The PDK used here is ASAP7 with modified .lib files: the timing, capacitance and power values were changed, while the .lef, .gds and wire RC files are unchanged. All results below are for the modified .lib, and differ from what the original PDK gives.

==> src/rtl/decode_pkg.sv <==
// decode_pkg: shared types and constants for the decode stage.
//   imm_src_t      - immediate format selector
//   REGSRC_RA1_PC  - bit of regsrc that forces RA1 to the PC register
//   REGSRC_RA2_RD  - bit of regsrc that takes RA2 from inst[15:12]
//   PC_INC_DEF     - default offset added to PC+4 for PC-register reads
package decode_pkg;

    typedef enum logic [1:0] {
        IMM_8   = 2'b00,
        IMM_12  = 2'b01,
        IMM_BR  = 2'b10,
        IMM_RSV = 2'b11
    } imm_src_t;

    localparam int REGSRC_RA1_PC = 0;
    localparam int REGSRC_RA2_RD = 1;
    localparam int PC_INC_DEF    = 4;

endpackage

==> src/rtl/decode_regfile.sv <==
// decode_regfile: NREGS x DW register file, two async read ports, one write
// port. Reads see a same-cycle write (write-through bypass); the PC_REG index
// always reads pc_val_i and is never written.
//   clk, reset      - clock, async active-low clear of all entries
//   ra1_i, ra2_i    - read addresses
//   pc_val_i        - value returned for PC_REG reads
//   we_i, wa_i, wd_i- write enable / address / data
//   rd1_o, rd2_o    - read data
module decode_regfile #(
    parameter int DW     = 32,
    parameter int NREGS  = 16,
    parameter int PC_REG = NREGS - 1,
    parameter int AW     = $clog2(NREGS)
) (
    input  logic          clk,
    input  logic          reset,
    input  logic [AW-1:0] ra1_i,
    input  logic [AW-1:0] ra2_i,
    input  logic [DW-1:0] pc_val_i,
    input  logic          we_i,
    input  logic [AW-1:0] wa_i,
    input  logic [DW-1:0] wd_i,
    output logic [DW-1:0] rd1_o,
    output logic [DW-1:0] rd2_o
);
    import decode_pkg::*;

    localparam logic [AW-1:0] PC_ADDR = AW'(PC_REG);

    logic [NREGS-1:0][DW-1:0] mem_q;

    always_ff @(posedge clk or negedge reset) begin
        if (!reset) begin
            mem_q <= '0;
        end else if (we_i && (wa_i != PC_ADDR)) begin
            mem_q[wa_i] <= wd_i;
        end
    end

    // PC override beats the bypass, so a dropped PC write never leaks through.
    function automatic logic [DW-1:0] rd_sel(input logic [AW-1:0] ra);
        if (ra == PC_ADDR)              return pc_val_i;
        else if (we_i && (wa_i == ra))  return wd_i;
        else                            return mem_q[ra];
    endfunction

    always_comb begin
        rd1_o = rd_sel(ra1_i);
        rd2_o = rd_sel(ra2_i);
    end

endmodule

==> src/rtl/decode_stage_pipe.sv <==
// decode_stage_pipe: register read with write-through bypass, PC-relative read
// of PC_REG, immediate extension and SrcB selection, all captured in an ID/EX
// register with valid / stall / flush control (flush wins over stall).
//   clk, reset          - clock, async active-low reset
//   valid_d .. regwrite_d - decode-stage instruction and controls
//   stall_e, flush_e    - ID/EX hold / bubble
//   regwrite_w, wa3_w, result_w - writeback port (independent of stall/flush)
//   *_e outputs         - registered operands, addresses and controls
module decode_stage_pipe
    import decode_pkg::*;
#(
    parameter int DW     = 32,
    parameter int NREGS  = 16,
    parameter int AW     = $clog2(NREGS),
    parameter int PC_REG = NREGS - 1,
    parameter int PC_INC = PC_INC_DEF
) (
    input  logic          clk,
    input  logic          reset,
    input  logic          valid_d,
    input  logic [31:0]   inst_d,
    input  logic [DW-1:0] pcplus4_d,
    input  logic [1:0]    regsrc_d,
    input  logic [1:0]    immsrc_d,
    input  logic          alusrc_d,
    input  logic          regwrite_d,
    input  logic          stall_e,
    input  logic          flush_e,
    input  logic          regwrite_w,
    input  logic [AW-1:0] wa3_w,
    input  logic [DW-1:0] result_w,
    output logic          valid_e,
    output logic          regwrite_e,
    output logic [DW-1:0] rd1_e,
    output logic [DW-1:0] rd2_e,
    output logic [DW-1:0] extimm_e,
    output logic [DW-1:0] srcb_e,
    output logic [DW-1:0] pcplus8_e,
    output logic [AW-1:0] ra1_e,
    output logic [AW-1:0] ra2_e,
    output logic [AW-1:0] wa3_e
);

    localparam logic [AW-1:0] PC_ADDR = AW'(PC_REG);

    logic [AW-1:0] ra1_d, ra2_d, wa3_d;
    logic [DW-1:0] pcplus8_d, rd1_d, rd2_d, extimm_d, srcb_d;
    logic          unused_inst;

    assign unused_inst = ^inst_d[31:24];

    assign ra1_d     = regsrc_d[REGSRC_RA1_PC] ? PC_ADDR : AW'(inst_d[19:16]);
    assign ra2_d     = regsrc_d[REGSRC_RA2_RD] ? AW'(inst_d[15:12]) : AW'(inst_d[3:0]);
    assign wa3_d     = AW'(inst_d[15:12]);
    assign pcplus8_d = pcplus4_d + DW'(PC_INC);   // wraps silently

    decode_regfile #(.DW(DW), .NREGS(NREGS), .PC_REG(PC_REG), .AW(AW)) u_rf (
        .clk      (clk),
        .reset    (reset),
        .ra1_i    (ra1_d),
        .ra2_i    (ra2_d),
        .pc_val_i (pcplus8_d),
        .we_i     (regwrite_w),
        .wa_i     (wa3_w),
        .wd_i     (result_w),
        .rd1_o    (rd1_d),
        .rd2_o    (rd2_d)
    );

    always_comb begin
        extimm_d = '0;
        case (imm_src_t'(immsrc_d))
            IMM_8:   extimm_d = DW'(inst_d[7:0]);
            IMM_12:  extimm_d = DW'(inst_d[11:0]);
            IMM_BR:  extimm_d = DW'($signed({inst_d[23:0], 2'b00}));
            default: extimm_d = '0;
        endcase
    end

    assign srcb_d = alusrc_d ? extimm_d : rd2_d;

    // ID/EX register
    logic          valid_q, regwrite_q;
    logic [DW-1:0] rd1_q, rd2_q, extimm_q, srcb_q, pcplus8_q;
    logic [AW-1:0] ra1_q, ra2_q, wa3_q;

    always_ff @(posedge clk or negedge reset) begin
        if (!reset) begin
            valid_q    <= 1'b0;
            regwrite_q <= 1'b0;
            rd1_q      <= '0;
            rd2_q      <= '0;
            extimm_q   <= '0;
            srcb_q     <= '0;
            pcplus8_q  <= '0;
            ra1_q      <= '0;
            ra2_q      <= '0;
            wa3_q      <= '0;
        end else if (flush_e) begin
            // Bubble: only the control bits clear, data is left stale.
            valid_q    <= 1'b0;
            regwrite_q <= 1'b0;
        end else if (!stall_e) begin
            valid_q    <= valid_d;
            regwrite_q <= regwrite_d & valid_d;
            rd1_q      <= rd1_d;
            rd2_q      <= rd2_d;
            extimm_q   <= extimm_d;
            srcb_q     <= srcb_d;
            pcplus8_q  <= pcplus8_d;
            ra1_q      <= ra1_d;
            ra2_q      <= ra2_d;
            wa3_q      <= wa3_d;
        end
    end

    assign valid_e    = valid_q;
    assign regwrite_e = regwrite_q;
    assign rd1_e      = rd1_q;
    assign rd2_e      = rd2_q;
    assign extimm_e   = extimm_q;
    assign srcb_e     = srcb_q;
    assign pcplus8_e  = pcplus8_q;
    assign ra1_e      = ra1_q;
    assign ra2_e      = ra2_q;
    assign wa3_e      = wa3_q;

endmodule

==> config.mk <==
export PLATFORM = asap7
export DESIGN_NAME = decode_stage_pipe
export DESIGN_NICKNAME = d
export VERILOG_FILES = /design/src/rtl/decode_pkg.sv /design/src/rtl/decode_regfile.sv /design/src/rtl/decode_stage_pipe.sv
export SDC_FILE = /design/constraint.sdc
export NUM_CORES = 2
export LEC_CHECK = 0
export BUFFER_PORTS_ARGS = -buffer_cell BUFx3_ASAP7_75t_R
export CAP_MARGIN = 5
export CORE_MARGIN = 2.5
export CORE_UTILIZATION = 45
export CORNER = TC
export CTS_BUF_LIST = BUFx16f_ASAP7_75t_R
export DETAILED_ROUTE_END_ITERATION = 10
export MAX_ROUTING_LAYER = M5
export SLEW_MARGIN = 20
export SYNTH_ARGS = -nofsm -noshare
export SYNTH_HDL_FRONTEND = slang
export SYNTH_SLANG_ARGS = --single-unit
export TC_NLDM_LIB_FILES = /design/modified/asap7sc7p5t_AO_RVT_TT_nldm_211120.lib /design/modified/asap7sc7p5t_INVBUF_RVT_TT_nldm_220122.lib /design/modified/asap7sc7p5t_OA_RVT_TT_nldm_211120.lib /design/modified/asap7sc7p5t_SIMPLE_RVT_TT_nldm_211120.lib /design/modified/asap7sc7p5t_SEQ_RVT_TT_nldm_220123.lib
==> constraint.sdc <==
# times in ps, capacitances in fF
create_clock -name clk -period 430 [get_ports clk]
set_input_delay 86 -clock clk [delete_from_list [all_inputs] [get_ports clk]]
set_output_delay 86 -clock clk [all_outputs]
set_load 5 [all_outputs]
==> asap7_excerpts/config.mk <==
# Some lines of asap7/config.mk
# The design's config.mk overrides what is set with ?=.
export DONT_USE_CELLS          = *x1p*_ASAP7* *xp*_ASAP7*
export DONT_USE_CELLS          += SDF* ICG*
export PLACE_DENSITY ?= 0.60
export MIN_ROUTING_LAYER       ?= M2
export MIN_CLK_ROUTING_LAYER   ?= M4
export MAX_ROUTING_LAYER       ?= M7
==> asap7_excerpts/tech.lef <==
# Some lines of asap7/lef/asap7_tech_1x_201209.lef
LAYER M1
  TYPE ROUTING ;
  DIRECTION VERTICAL ;
  PITCH 0.036 ;
  WIDTH 0.018 ;
END M1
LAYER M2
  TYPE ROUTING ;
  DIRECTION HORIZONTAL ;
  WIDTH 0.018 ;
  PITCH 0.045 0.036 ;
END M2
LAYER M3
  TYPE ROUTING ;
  DIRECTION VERTICAL ;
  PITCH 0.036 ;
  WIDTH 0.018 ;
END M3
LAYER M4
  TYPE ROUTING ;
  DIRECTION HORIZONTAL ;
  PITCH 0.048 ;
  WIDTH 0.024 ;
END M4
LAYER M5
  TYPE ROUTING ;
  DIRECTION VERTICAL ;
  PITCH 0.048 ;
  WIDTH 0.024 ;
END M5
LAYER M6
  TYPE ROUTING ;
  DIRECTION HORIZONTAL ;
  PITCH 0.064 ;
  WIDTH 0.032 ;
END M6
LAYER M7
  TYPE ROUTING ;
  DIRECTION VERTICAL ;
  PITCH 0.064 ;
  WIDTH 0.032 ;
  TYPE ROUTING ;
  DIRECTION VERTICAL ;
END M7
# Some lines of asap7/lef/asap7sc7p5t_28_R_1x_220121a.lef
SITE asap7sc7p5t
  CLASS CORE ;
  SIZE 0.054 BY 0.270 ;
END asap7sc7p5t
==> asap7_excerpts/setRC.tcl <==
# Some lines of asap7/setRC.tcl
# kohm/um and fF/um, for estimates until the routed wires are extracted.
set_layer_rc -layer M2 -resistance 4.62311E-02 -capacitance 1.84542E-01
set_layer_rc -layer M3 -resistance 3.63251E-02 -capacitance 1.53955E-01
set_layer_rc -layer M4 -resistance 2.03083E-02 -capacitance 1.89434E-01
set_layer_rc -layer M5 -resistance 1.93005E-02 -capacitance 1.71593E-01
set_layer_rc -layer M6 -resistance 1.18619E-02 -capacitance 1.76146E-01
set_layer_rc -layer M7 -resistance 1.25311E-02 -capacitance 1.47030E-01
set_wire_rc -signal -resistance 3.23151E-02 -capacitance 1.73323E-01
set_wire_rc -clock -resistance 5.13971E-02 -capacitance 1.44549E-01
==> asap7_excerpts/modified/cells.lib <==
/* Modified .lib (not the original ASAP7 values) */
/* Excerpt of the modified library that the flow read. It holds, for a selection of cell families,
   the type with the most instances after synthesis. It also covers part of the worst setup path
   after synthesis. Some of that path's arcs have their delay table, with only the index points near
   the path's slews and loads. Where several tables fit an arc's edges, the slowest sets its delay;
   tables that set no delay on this path are left out. Further tables are examples, with their first
   few index points only. All files have the units and conditions of the first. Everything else is
   left out. */
/* /design/modified/asap7sc7p5t_AO_RVT_TT_nldm_211120.lib (modified) */
library (asap7sc7p5t_AO_RVT_TT_nldm_211120) {
  delay_model : table_lookup;
  capacitive_load_unit (1,ff);
  leakage_power_unit : "1pW";
  time_unit : "1ps";
  voltage_unit : "1V";
  nom_voltage : 0.7;
  lu_table_template (delay_template_7x7_x1) {
    variable_1 : input_net_transition;
    variable_2 : total_output_net_capacitance;
  }
  power_lut_template (power_template_7x7_x1) {
    variable_1 : input_transition_time;
    variable_2 : total_output_net_capacitance;
  }
  cell (AO21x1_ASAP7_75t_R) {
    area : 0.08748;
    leakage_power () {
      value : 182;
    }
    pin (Y) {
      direction : output;
      function : "(A1 * A2) + (B)";
      internal_power () {
        related_pin : "B";
        when : "(!A1 * !A2)";
        rise_power (power_template_7x7_x1) {
          index_1 ("5, 10");
          index_2 ("0.72, 1.44, 2.88");
          values ( \
            "0.136447, 0.14192, 0.146401", \
            "0.130831, 0.135995, 0.14064" \
          );
        }
      }
    }
    pin (A1) {
      direction : input;
      capacitance : 0.383657;
      rise_capacitance : 0.383657;
      fall_capacitance : 0.377761;
    }
    pin (A2) {
      direction : input;
      capacitance : 0.393314;
      rise_capacitance : 0.393314;
      fall_capacitance : 0.393031;
    }
    pin (B) {
      direction : input;
      capacitance : 0.393809;
      rise_capacitance : 0.389512;
      fall_capacitance : 0.393809;
    }
  }
  cell (AOI21x1_ASAP7_75t_R) {
    area : 0.11664;
    pin (Y) {
      direction : output;
      function : "(!A1 * !B) + (!A2 * !B)";
      timing () {
        related_pin : "B";
        timing_sense : negative_unate;
        timing_type : combinational;
        when : "(A1 * !A2)";
        cell_rise (delay_template_7x7_x1) {
          index_1 ("5, 10");
          index_2 ("2.88, 5.76");
          values ( \
            "13.1902, 21.0409", \
            "14.2883, 22.1385" \
          );
        }
      }
    }
    pin (A1) {
      direction : input;
      capacitance : 0.767639;
      rise_capacitance : 0.758193;
      fall_capacitance : 0.767639;
    }
    pin (A2) {
      direction : input;
      capacitance : 0.664669;
      rise_capacitance : 0.664669;
      fall_capacitance : 0.664101;
    }
    pin (B) {
      direction : input;
      capacitance : 0.782715;
      rise_capacitance : 0.782715;
      fall_capacitance : 0.781356;
    }
  }
}
/* /design/modified/asap7sc7p5t_INVBUF_RVT_TT_nldm_220122.lib (modified) */
library (asap7sc7p5t_INVBUF_RVT_TT_nldm_211120) {
  lu_table_template (delay_template_7x7_x1) {
    variable_1 : input_net_transition;
    variable_2 : total_output_net_capacitance;
  }
  power_lut_template (power_template_7x7_x1) {
    variable_1 : input_transition_time;
    variable_2 : total_output_net_capacitance;
  }
  cell (BUFx2_ASAP7_75t_R) {
    area : 0.0729;
    leakage_power () {
      value : 124.148;
    }
    pin (Y) {
      direction : output;
      function : "A";
      internal_power () {
        related_pin : "A";
        rise_power (power_template_7x7_x1) {
          index_1 ("5, 10, 20");
          index_2 ("1.44, 2.88, 5.76");
          values ( \
            "0.205076, 0.214883, 0.223739", \
            "0.200775, 0.209767, 0.219796", \
            "0.191822, 0.197563, 0.204002" \
          );
        }
      }
    }
    pin (A) {
      direction : input;
      capacitance : 0.357967;
      rise_capacitance : 0.357967;
      fall_capacitance : 0.357934;
    }
  }
  cell (BUFx3_ASAP7_75t_R) {
    area : 0.08748;
    pin (Y) {
      direction : output;
      function : "A";
      timing () {
        related_pin : "A";
        timing_sense : positive_unate;
        timing_type : combinational;
        cell_fall (delay_template_7x7_x1) {
          index_1 ("10, 20");
          index_2 ("2.88, 5.76, 11.52");
          values ( \
            "12.5455, 14.8374, 18.9077", \
            "14.7842, 17.0634, 21.0304" \
          );
        }
      }
    }
    pin (A) {
      direction : input;
      capacitance : 0.421825;
      rise_capacitance : 0.421825;
      fall_capacitance : 0.421809;
    }
  }
  cell (INVx1_ASAP7_75t_R) {
    area : 0.04374;
    leakage_power () {
      value : 44.5082;
    }
    pin (Y) {
      direction : output;
      function : "!A";
      timing () {
        related_pin : "A";
        timing_sense : negative_unate;
        timing_type : combinational;
        cell_rise (delay_template_7x7_x1) {
          index_1 ("5, 10, 20");
          index_2 ("0.72, 1.44, 2.88");
          values ( \
            "6.35458, 9.05395, 14.3295", \
            "8.00341, 10.6866, 15.9279", \
            "10.6657, 14.0471, 19.4714" \
          );
        }
      }
    }
    pin (A) {
      direction : input;
      capacitance : 0.440149;
      rise_capacitance : 0.440149;
      fall_capacitance : 0.439949;
    }
  }
}
/* /design/modified/asap7sc7p5t_OA_RVT_TT_nldm_211120.lib (modified) */
library (asap7sc7p5t_OA_RVT_TT_nldm_211120) {
  lu_table_template (delay_template_7x7_x1) {
    variable_1 : input_net_transition;
    variable_2 : total_output_net_capacitance;
  }
  cell (OA211x2_ASAP7_75t_R) {
    area : 0.11664;
    leakage_power () {
      value : 259.851;
    }
    pin (Y) {
      direction : output;
      function : "(A1 * B * C) + (A2 * B * C)";
    }
    pin (A1) {
      direction : input;
      capacitance : 0.473449;
      rise_capacitance : 0.468629;
      fall_capacitance : 0.473449;
    }
    pin (A2) {
      direction : input;
      capacitance : 0.501401;
      rise_capacitance : 0.501151;
      fall_capacitance : 0.501401;
    }
    pin (B) {
      direction : input;
      capacitance : 0.381998;
      rise_capacitance : 0.381998;
      fall_capacitance : 0.375923;
    }
    pin (C) {
      direction : input;
      capacitance : 0.39232;
      rise_capacitance : 0.39232;
      fall_capacitance : 0.38398;
    }
  }
  cell (OA222x2_ASAP7_75t_R) {
    area : 0.17496;
    pin (Y) {
      direction : output;
      function : "(A1 * B1 * C1) + (A1 * B1 * C2) + (A1 * B2 * C1) + (A1 * B2 * C2) + (A2 * B1 * C1) + (A2 * B1 * C2) + (A2 * B2 * C1) + (A2 * B2 * C2)";
      timing () {
        related_pin : "C2";
        timing_sense : positive_unate;
        timing_type : combinational;
        when : "(!A1 * A2 * !B1 * B2 * !C1)";
        cell_rise (delay_template_7x7_x1) {
          index_1 ("10, 20");
          index_2 ("1.44, 2.88");
          values ( \
            "36.681, 41.2215", \
            "38.6542, 43.2026" \
          );
        }
      }
    }
    pin (A1) {
      direction : input;
      capacitance : 0.571399;
      rise_capacitance : 0.571284;
      fall_capacitance : 0.571399;
    }
    pin (A2) {
      direction : input;
      capacitance : 0.529067;
      rise_capacitance : 0.522465;
      fall_capacitance : 0.529067;
    }
    pin (B1) {
      direction : input;
      capacitance : 0.528259;
      rise_capacitance : 0.528259;
      fall_capacitance : 0.522005;
    }
    pin (B2) {
      direction : input;
      capacitance : 0.483945;
      rise_capacitance : 0.483045;
      fall_capacitance : 0.483945;
    }
    pin (C1) {
      direction : input;
      capacitance : 0.532028;
      rise_capacitance : 0.532028;
      fall_capacitance : 0.524991;
    }
    pin (C2) {
      direction : input;
      capacitance : 0.499731;
      rise_capacitance : 0.499731;
      fall_capacitance : 0.49937;
    }
  }
}
/* /design/modified/asap7sc7p5t_SIMPLE_RVT_TT_nldm_211120.lib (modified) */
library (asap7sc7p5t_SIMPLE_RVT_TT_nldm_211120) {
  lu_table_template (delay_template_7x7_x1) {
    variable_1 : input_net_transition;
    variable_2 : total_output_net_capacitance;
  }
  cell (AND2x2_ASAP7_75t_R) {
    area : 0.08748;
    leakage_power () {
      value : 194.722;
    }
    pin (Y) {
      direction : output;
      function : "(A * B)";
      timing () {
        related_pin : "A";
        timing_sense : positive_unate;
        timing_type : combinational;
        cell_fall (delay_template_7x7_x1) {
          index_1 ("5, 10");
          index_2 ("1.44, 2.88, 5.76");
          values ( \
            "15.5937, 18.0366, 22.1847", \
            "16.9455, 19.4639, 23.5523" \
          );
        }
      }
    }
    pin (A) {
      direction : input;
      capacitance : 0.454326;
      rise_capacitance : 0.454326;
      fall_capacitance : 0.441897;
    }
    pin (B) {
      direction : input;
      capacitance : 0.494743;
      rise_capacitance : 0.494463;
      fall_capacitance : 0.494743;
    }
  }
  cell (NAND2x1_ASAP7_75t_R) {
    area : 0.08748;
    leakage_power () {
      value : 76.6378;
    }
    pin (Y) {
      direction : output;
      function : "(!A) + (!B)";
      timing () {
        related_pin : "A";
        timing_sense : negative_unate;
        timing_type : combinational;
        cell_rise (delay_template_7x7_x1) {
          index_1 ("5, 10");
          index_2 ("0.72, 1.44");
          values ( \
            "8.61299, 11.0733", \
            "10.0368, 12.5778" \
          );
        }
      }
    }
    pin (A) {
      direction : input;
      capacitance : 0.960478;
      rise_capacitance : 0.960478;
      fall_capacitance : 0.925352;
    }
    pin (B) {
      direction : input;
      capacitance : 0.960621;
      rise_capacitance : 0.959178;
      fall_capacitance : 0.960621;
    }
  }
  cell (NOR2x1_ASAP7_75t_R) {
    area : 0.08748;
    leakage_power () {
      value : 114.888;
    }
    pin (Y) {
      direction : output;
      function : "(!A * !B)";
      timing () {
        related_pin : "A";
        timing_sense : negative_unate;
        timing_type : combinational;
        cell_rise (delay_template_7x7_x1) {
          index_1 ("5, 10");
          index_2 ("0.72, 1.44");
          values ( \
            "6.07748, 7.91469", \
            "7.06208, 8.91379" \
          );
        }
      }
    }
    pin (A) {
      direction : input;
      capacitance : 0.881197;
      rise_capacitance : 0.848094;
      fall_capacitance : 0.881197;
    }
    pin (B) {
      direction : input;
      capacitance : 0.895118;
      rise_capacitance : 0.895118;
      fall_capacitance : 0.892945;
    }
  }
  cell (OR2x2_ASAP7_75t_R) {
    area : 0.08748;
    leakage_power () {
      value : 237.294;
    }
    pin (Y) {
      direction : output;
      function : "(A) + (B)";
    }
    pin (A) {
      direction : input;
      capacitance : 0.380038;
      rise_capacitance : 0.371594;
      fall_capacitance : 0.380038;
    }
    pin (B) {
      direction : input;
      capacitance : 0.390573;
      rise_capacitance : 0.390573;
      fall_capacitance : 0.389669;
    }
  }
  cell (OR5x1_ASAP7_75t_R) {
    area : 0.11664;
    pin (Y) {
      direction : output;
      function : "(A) + (B) + (C) + (D) + (E)";
      timing () {
        related_pin : "E";
        timing_sense : positive_unate;
        timing_type : combinational;
        cell_fall (delay_template_7x7_x1) {
          index_1 ("5, 10, 20");
          index_2 ("0.72, 1.44, 2.88");
          values ( \
            "30.8912, 33.9903, 38.9163", \
            "31.6405, 34.7147, 39.6691", \
            "32.9221, 35.9998, 40.9501" \
          );
        }
      }
    }
    pin (A) {
      direction : input;
      capacitance : 0.387496;
      rise_capacitance : 0.387496;
      fall_capacitance : 0.386473;
    }
    pin (B) {
      direction : input;
      capacitance : 0.35225;
      rise_capacitance : 0.343617;
      fall_capacitance : 0.35225;
    }
    pin (C) {
      direction : input;
      capacitance : 0.351004;
      rise_capacitance : 0.342124;
      fall_capacitance : 0.351004;
    }
    pin (D) {
      direction : input;
      capacitance : 0.351477;
      rise_capacitance : 0.342781;
      fall_capacitance : 0.351477;
    }
    pin (E) {
      direction : input;
      capacitance : 0.379458;
      rise_capacitance : 0.370132;
      fall_capacitance : 0.379458;
    }
  }
  cell (TIEHIx1_ASAP7_75t_R) {
    area : 0.04374;
    leakage_power () {
      value : 1.44677;
    }
    pin (H) {
      direction : output;
      function : "1";
    }
  }
  cell (XNOR2x2_ASAP7_75t_R) {
    area : 0.16038;
    leakage_power () {
      value : 409.209;
    }
    pin (Y) {
      direction : output;
      function : "(A * B) + (!A * !B)";
      timing () {
        related_pin : "B";
        timing_sense : negative_unate;
        timing_type : combinational;
        when : "!A";
        cell_fall (delay_template_7x7_x1) {
          index_1 ("20, 40");
          index_2 ("1.44, 2.88");
          values ( \
            "38.2382, 41.883", \
            "42.1618, 45.8018" \
          );
        }
      }
    }
    pin (A) {
      direction : input;
      capacitance : 0.953202;
      rise_capacitance : 0.949025;
      fall_capacitance : 0.953202;
    }
    pin (B) {
      direction : input;
      capacitance : 0.921541;
      rise_capacitance : 0.921541;
      fall_capacitance : 0.819055;
    }
  }
}
/* /design/modified/asap7sc7p5t_SEQ_RVT_TT_nldm_220123.lib (modified) */
library (asap7sc7p5t_SEQ_RVT_TT_nldm_220123) {
  lu_table_template (delay_template_7x7) {
    variable_1 : input_net_transition;
    variable_2 : total_output_net_capacitance;
  }
  power_lut_template (passive_power_template_7x1) {
    variable_1 : input_transition_time;
  }
  cell (DFFASRHQNx1_ASAP7_75t_R) {
    area : 0.37908;
    leakage_power () {
      value : 302.983;
    }
    pin (QN) {
      direction : output;
      function : "IQN";
      timing () {
        related_pin : "CLK";
        timing_sense : non_unate;
        timing_type : rising_edge;
        cell_rise (delay_template_7x7) {
          index_1 ("5, 10");
          index_2 ("0.72, 1.44");
          values ( \
            "43.0802, 47.437", \
            "44.529, 48.8843" \
          );
        }
      }
    }
    pin (CLK) {
      direction : input;
      capacitance : 0.333287;
      rise_capacitance : 0.333287;
      fall_capacitance : 0.331989;
      internal_power () {
        when : "(!D * !RESETN * !SETN * !QN)";
        rise_power (passive_power_template_7x1) {
          index_1 ("5, 10, 20");
          values ( \
            "0.360469, 0.356546, 0.349958" \
          );
        }
      }
    }
    pin (D) {
      direction : input;
      capacitance : 0.404409;
      rise_capacitance : 0.404409;
      fall_capacitance : 0.402304;
    }
    pin (RESETN) {
      direction : input;
      capacitance : 0.532649;
      rise_capacitance : 0.532649;
      fall_capacitance : 0.530873;
    }
    pin (SETN) {
      direction : input;
      capacitance : 0.777204;
      rise_capacitance : 0.775613;
      fall_capacitance : 0.777204;
    }
    ff (IQN,IQNN) {
      clear : "!SETN";
      clocked_on : "CLK";
      next_state : "!D";
      preset : "!RESETN";
    }
  }
}
# results with the modified .lib
# Cells and area after synthesis, for the excerpt's cell types
# synth_cell_usage
cell_type	n	area_um2
BUFx2	982	71.588
AO21x1	785	68.672
DFFASRHQNx1	648	245.644
NOR2x1	499	43.653
OA211x2	397	46.306
INVx1	326	14.259
AND2x2	195	17.059
NAND2x1	148	12.947
AOI21x1	102	11.897
OR2x2	72	6.299
XNOR2x2	24	3.849
BUFx3	13	1.137
OA222x2	9	1.575
OR5x1	1	0.117
TIEHIx1	1	0.044
other types (27)	650	81.823
total	4852	626.867

# Worst setup path after synthesis, arc by arc
# Ideal clock, no wire load.
# synth_path_start
kind	input to register
input_arrival_ps	86.0
# synth_path_arcs
cell_type	pins	edges	input_transition_ps	output_load_fF	cell_delay_ps
BUFx6f	A->Y	fall->fall	0.0	4.85	9.5
AND2x2	A->Y	fall->fall	6.2	1.18	15.5
AOI21x1	B->Y	fall->rise	7.1	4.17	17.2
XNOR2x2	B->Y	rise->fall	29.7	0.38	37.5
OR5x1	E->Y	fall->fall	8.4	1.14	33.2
BUFx3	A->Y	fall->fall	13.2	4.12	14.2
OA211x2	B->Y	fall->fall	8.5	0.58	34.6
AOI221x1	B2->Y	fall->rise	12.9	0.89	11.7
OA222x2	C2->Y	rise->rise	15.5	0.40	34.5
# synth_path_end
arrival_time_ps	293.8
t_required_ps	412.8
setup_slack_ps	119.1

# results with the modified .lib
==> results.ini <==
[logic_synthesis]
postSynthAreaPerCell_um2=0.1292
netlist_area_um2=626.9
yosysUniqueCellTypes=42
synth_flop_cell=DFFASRHQNx1
synth_seq_cells=648
synthCells=4852
yosysWarnings=1
yosysSeqAreaShare_pct=39.19
ys_async_sr_fraction_pct=100.0

[cts]
cts_tree=done
cts_root_buffer=BUFx16f
postCtsSetupBuffers=0
htreeDepth=2
cts_sinks=648
clockBufferDepth=3
cts_hold_buf=0
cts_buffers=46
cts_resized=0
path_clk_slew_ps=8
clock_latency_ps=49

[power_and_ir_drop]
power.density_nw_per_um2=10350
p_leak_nw=542.7
peakVddDrop_uv=5260

[sta]
tightest_slew_ps=258.7
slew_headroom_pct=19.15
setup_viol=0
fmax_mhz=2742
post-route-period-util_pct=84.80
rsz0062_at_grt=no
fin_skew_ps=6.403
drv_slew=0
tns_ps=0
fin_crit_ps=364.6
holdWs_ps=31.54
hold_violations=0

[finish]
drive_above_1_share_pct=27.62
fin_nets=5080
syn_to_final_growth_pct=4.538
antenna_cells=0
final_common_cell=AO21x1
utilization_pct=47.55
postLayoutCellArea_um2=655.3
final_cell_mix=AO21x1, DFFASRHQNx1, TIEHIx1, NOR2x1, OA211x2

[detailed_routing]
wl_um=19700
routedWlPerCell_um=3.684
antenna_left=0
dr.pass1.iters=5
num_vias=47100
drc=0
drt_iter0_drc=1423
drt-vias-per-instance=8.811

[floorplan]
die_w_um=42.32
ios=286
die_h_um=42.32
num_rows=137
coreArea_um2=1378
dieArea_um2=1791
start_util_pct=45.48

[setup_path]
critPathArrivalTime_ps=394
critPathRequiredTime_ps=460
cp_max_fo=22
start_kind=input pin
critPathCaptureType=flip-flop
crit_type=in2reg

[global_route]
grt_usage_pct=16.45
grt_pass1_wl_um=27440
grt-ovfl-total=0
grt_pass1_vias=38580
grt_max_degree=106

[place]
placed_area_um2=637.0
place_congestion=0.6378
dpl.hpwl_um=12740
port_buffers=277

[run]
cap_violations=0

[status]
outcome=finished, final reports clean

[worst_hold_path]
hp-class=in2async

## path summary, 6_finish.rpt
check                                                    to  depth (start not counted)  slack, ps                  startpoint
worst max-delay path                  srcb_e[4]$_DFFE_PN0P_                          9         65                  inst_d[12]
worst min-delay path              pcplus8_e[25]$_DFFE_PN0P_                          1         32                       reset
worst max register to register       srcb_e[15]$_DFFE_PN0P_                          6        170  u_rf.mem_q[15]$_DFFE_PN0P_
worst min register to register      extimm_e[0]$_DFFE_PN0P_                          1         43     extimm_e[0]$_DFFE_PN0P_
max in group asynchronous       u_rf.mem_q[257]$_DFFE_PN0P_                          3        247                       reset
min in group clk                    extimm_e[0]$_DFFE_PN0P_                          1         43     extimm_e[0]$_DFFE_PN0P_
## critical path: stages
cell	delay, ps
BUFx3	10
NAND2x1	37
OA21x2	53
NAND2x1	32
BUFx6f	22
OA211x2	39
OA211x2	33
AOI221x1	26
OA21x2	32
## per-stage QoR
stage               power, W  std cells  worst slack, ps
floorplan           0.005189       5499            119.1
global placement    0.005253       5262            35.14
detailed placement  0.005267       5262            33.69
CTS                 0.006767       5345            85.09
global route        0.006949       5346            67.93
finish              0.006779       5346            65.37
## registers in the layout (all words and copies together), names as in the netlist
| name | count |
|---|---|
| u_rf.mem_q | 480 |
| pcplus8_e | 32 |
| rd1_e | 32 |
| rd2_e | 32 |
| srcb_e | 32 |
| extimm_e | 26 |
| ra1_e | 4 |
| ra2_e | 4 |
| wa3_e | 4 |
| regwrite_e | 1 |
| valid_e | 1 |
## metal layers
layer  part of all wire [%]  GRT usage (%)  vias to the layer above  routed length [um]
M1                        -              -                    15680                   -
M2                       37          31.18                    27100                7310
M3                       45          24.07                     4065                8948
M4                       16          5.057                      257                3072
M5                      1.8          1.598                        0                 364
M6                        0              -                        0                   0
M7                        0              -                        -                   0
## report_power, final
group	leakage [nW]	internal, W	switching, W
clock	24.4	0.000956	0.000555
combinational	398	0.00120	0.000885
sequential	121	0.00285	0.000327
total	543	0.00501	0.00177
## layout make-up
| class | count | area (um2) |
|---|---|---|
| Fill cell | 7189 | 722.9 |
| Multi-Input combinational cell | 2872 | 293.0 |
| Sequential cell | 648 | 245.6 |
| Timing Repair Buffer | 424 | 45.93 |
| Tie cell | 648 | 28.34 |
| Clock buffer | 49 | 15.72 |
| Inverter | 328 | 14.43 |
| Tap cell | 343 | 10.00 |
| Clock inverter | 34 | 2.245 |
## synth_stat cells, types with 2 or more instances
| cell type | count | share of area (%) |
|---|---|---|
| INVx1 | 326 | 2.3 |
| OA222x2 | 9 | 0.25 |
| NOR2x1 | 499 | 7.0 |
| OA33x2 | 4 | 0.093 |
| AOI221x1 | 15 | 0.49 |
| AND4x1 | 20 | 0.33 |
| OR2x2 | 72 | 1.0 |
| AO221x1 | 96 | 2.2 |
| BUFx3 | 13 | 0.18 |
| OR4x1 | 60 | 0.98 |
| XNOR2x1 | 4 | 0.11 |
| NAND2x1 | 148 | 2.1 |
| BUFx2 | 982 | 11 |
| OAI21x1 | 71 | 1.3 |
| AO211x2 | 28 | 1.0 |
| AND5x1 | 9 | 0.17 |
| AOI211x1 | 9 | 0.25 |
| OR3x1 | 51 | 0.71 |
| AND2x2 | 195 | 2.7 |
| AOI22x1 | 2 | 0.047 |
| INVx2 | 2 | 0.019 |
| BUFx6f | 6 | 0.14 |
| AND3x1 | 46 | 0.64 |
| AO32x1 | 3 | 0.056 |
| AO21x1 | 785 | 11 |
| OA22x2 | 7 | 0.16 |
| AO222x2 | 15 | 0.42 |
| BUFx4 | 2 | 0.033 |
| OA211x2 | 397 | 7.4 |
| AO22x1 | 55 | 1.2 |
| XOR2x2 | 12 | 0.31 |
| XNOR2x2 | 24 | 0.61 |
| AOI21x1 | 102 | 1.9 |
| OAI22x1 | 18 | 0.42 |
| OA21x2 | 111 | 1.8 |
| DFFASRHQNx1 | 648 | 39 |
## cells by family after synthesis
| family | share of synthesized area [%] |
|---|---|
| compound gates | 29.98 |
| xor+xnor | 1.061 |
| buf+inv | 14.07 |
| flops | 39.19 |
| other cells | 0.006978 |
| simple gates | 15.70 |
(Power assumes the default switching activity.)
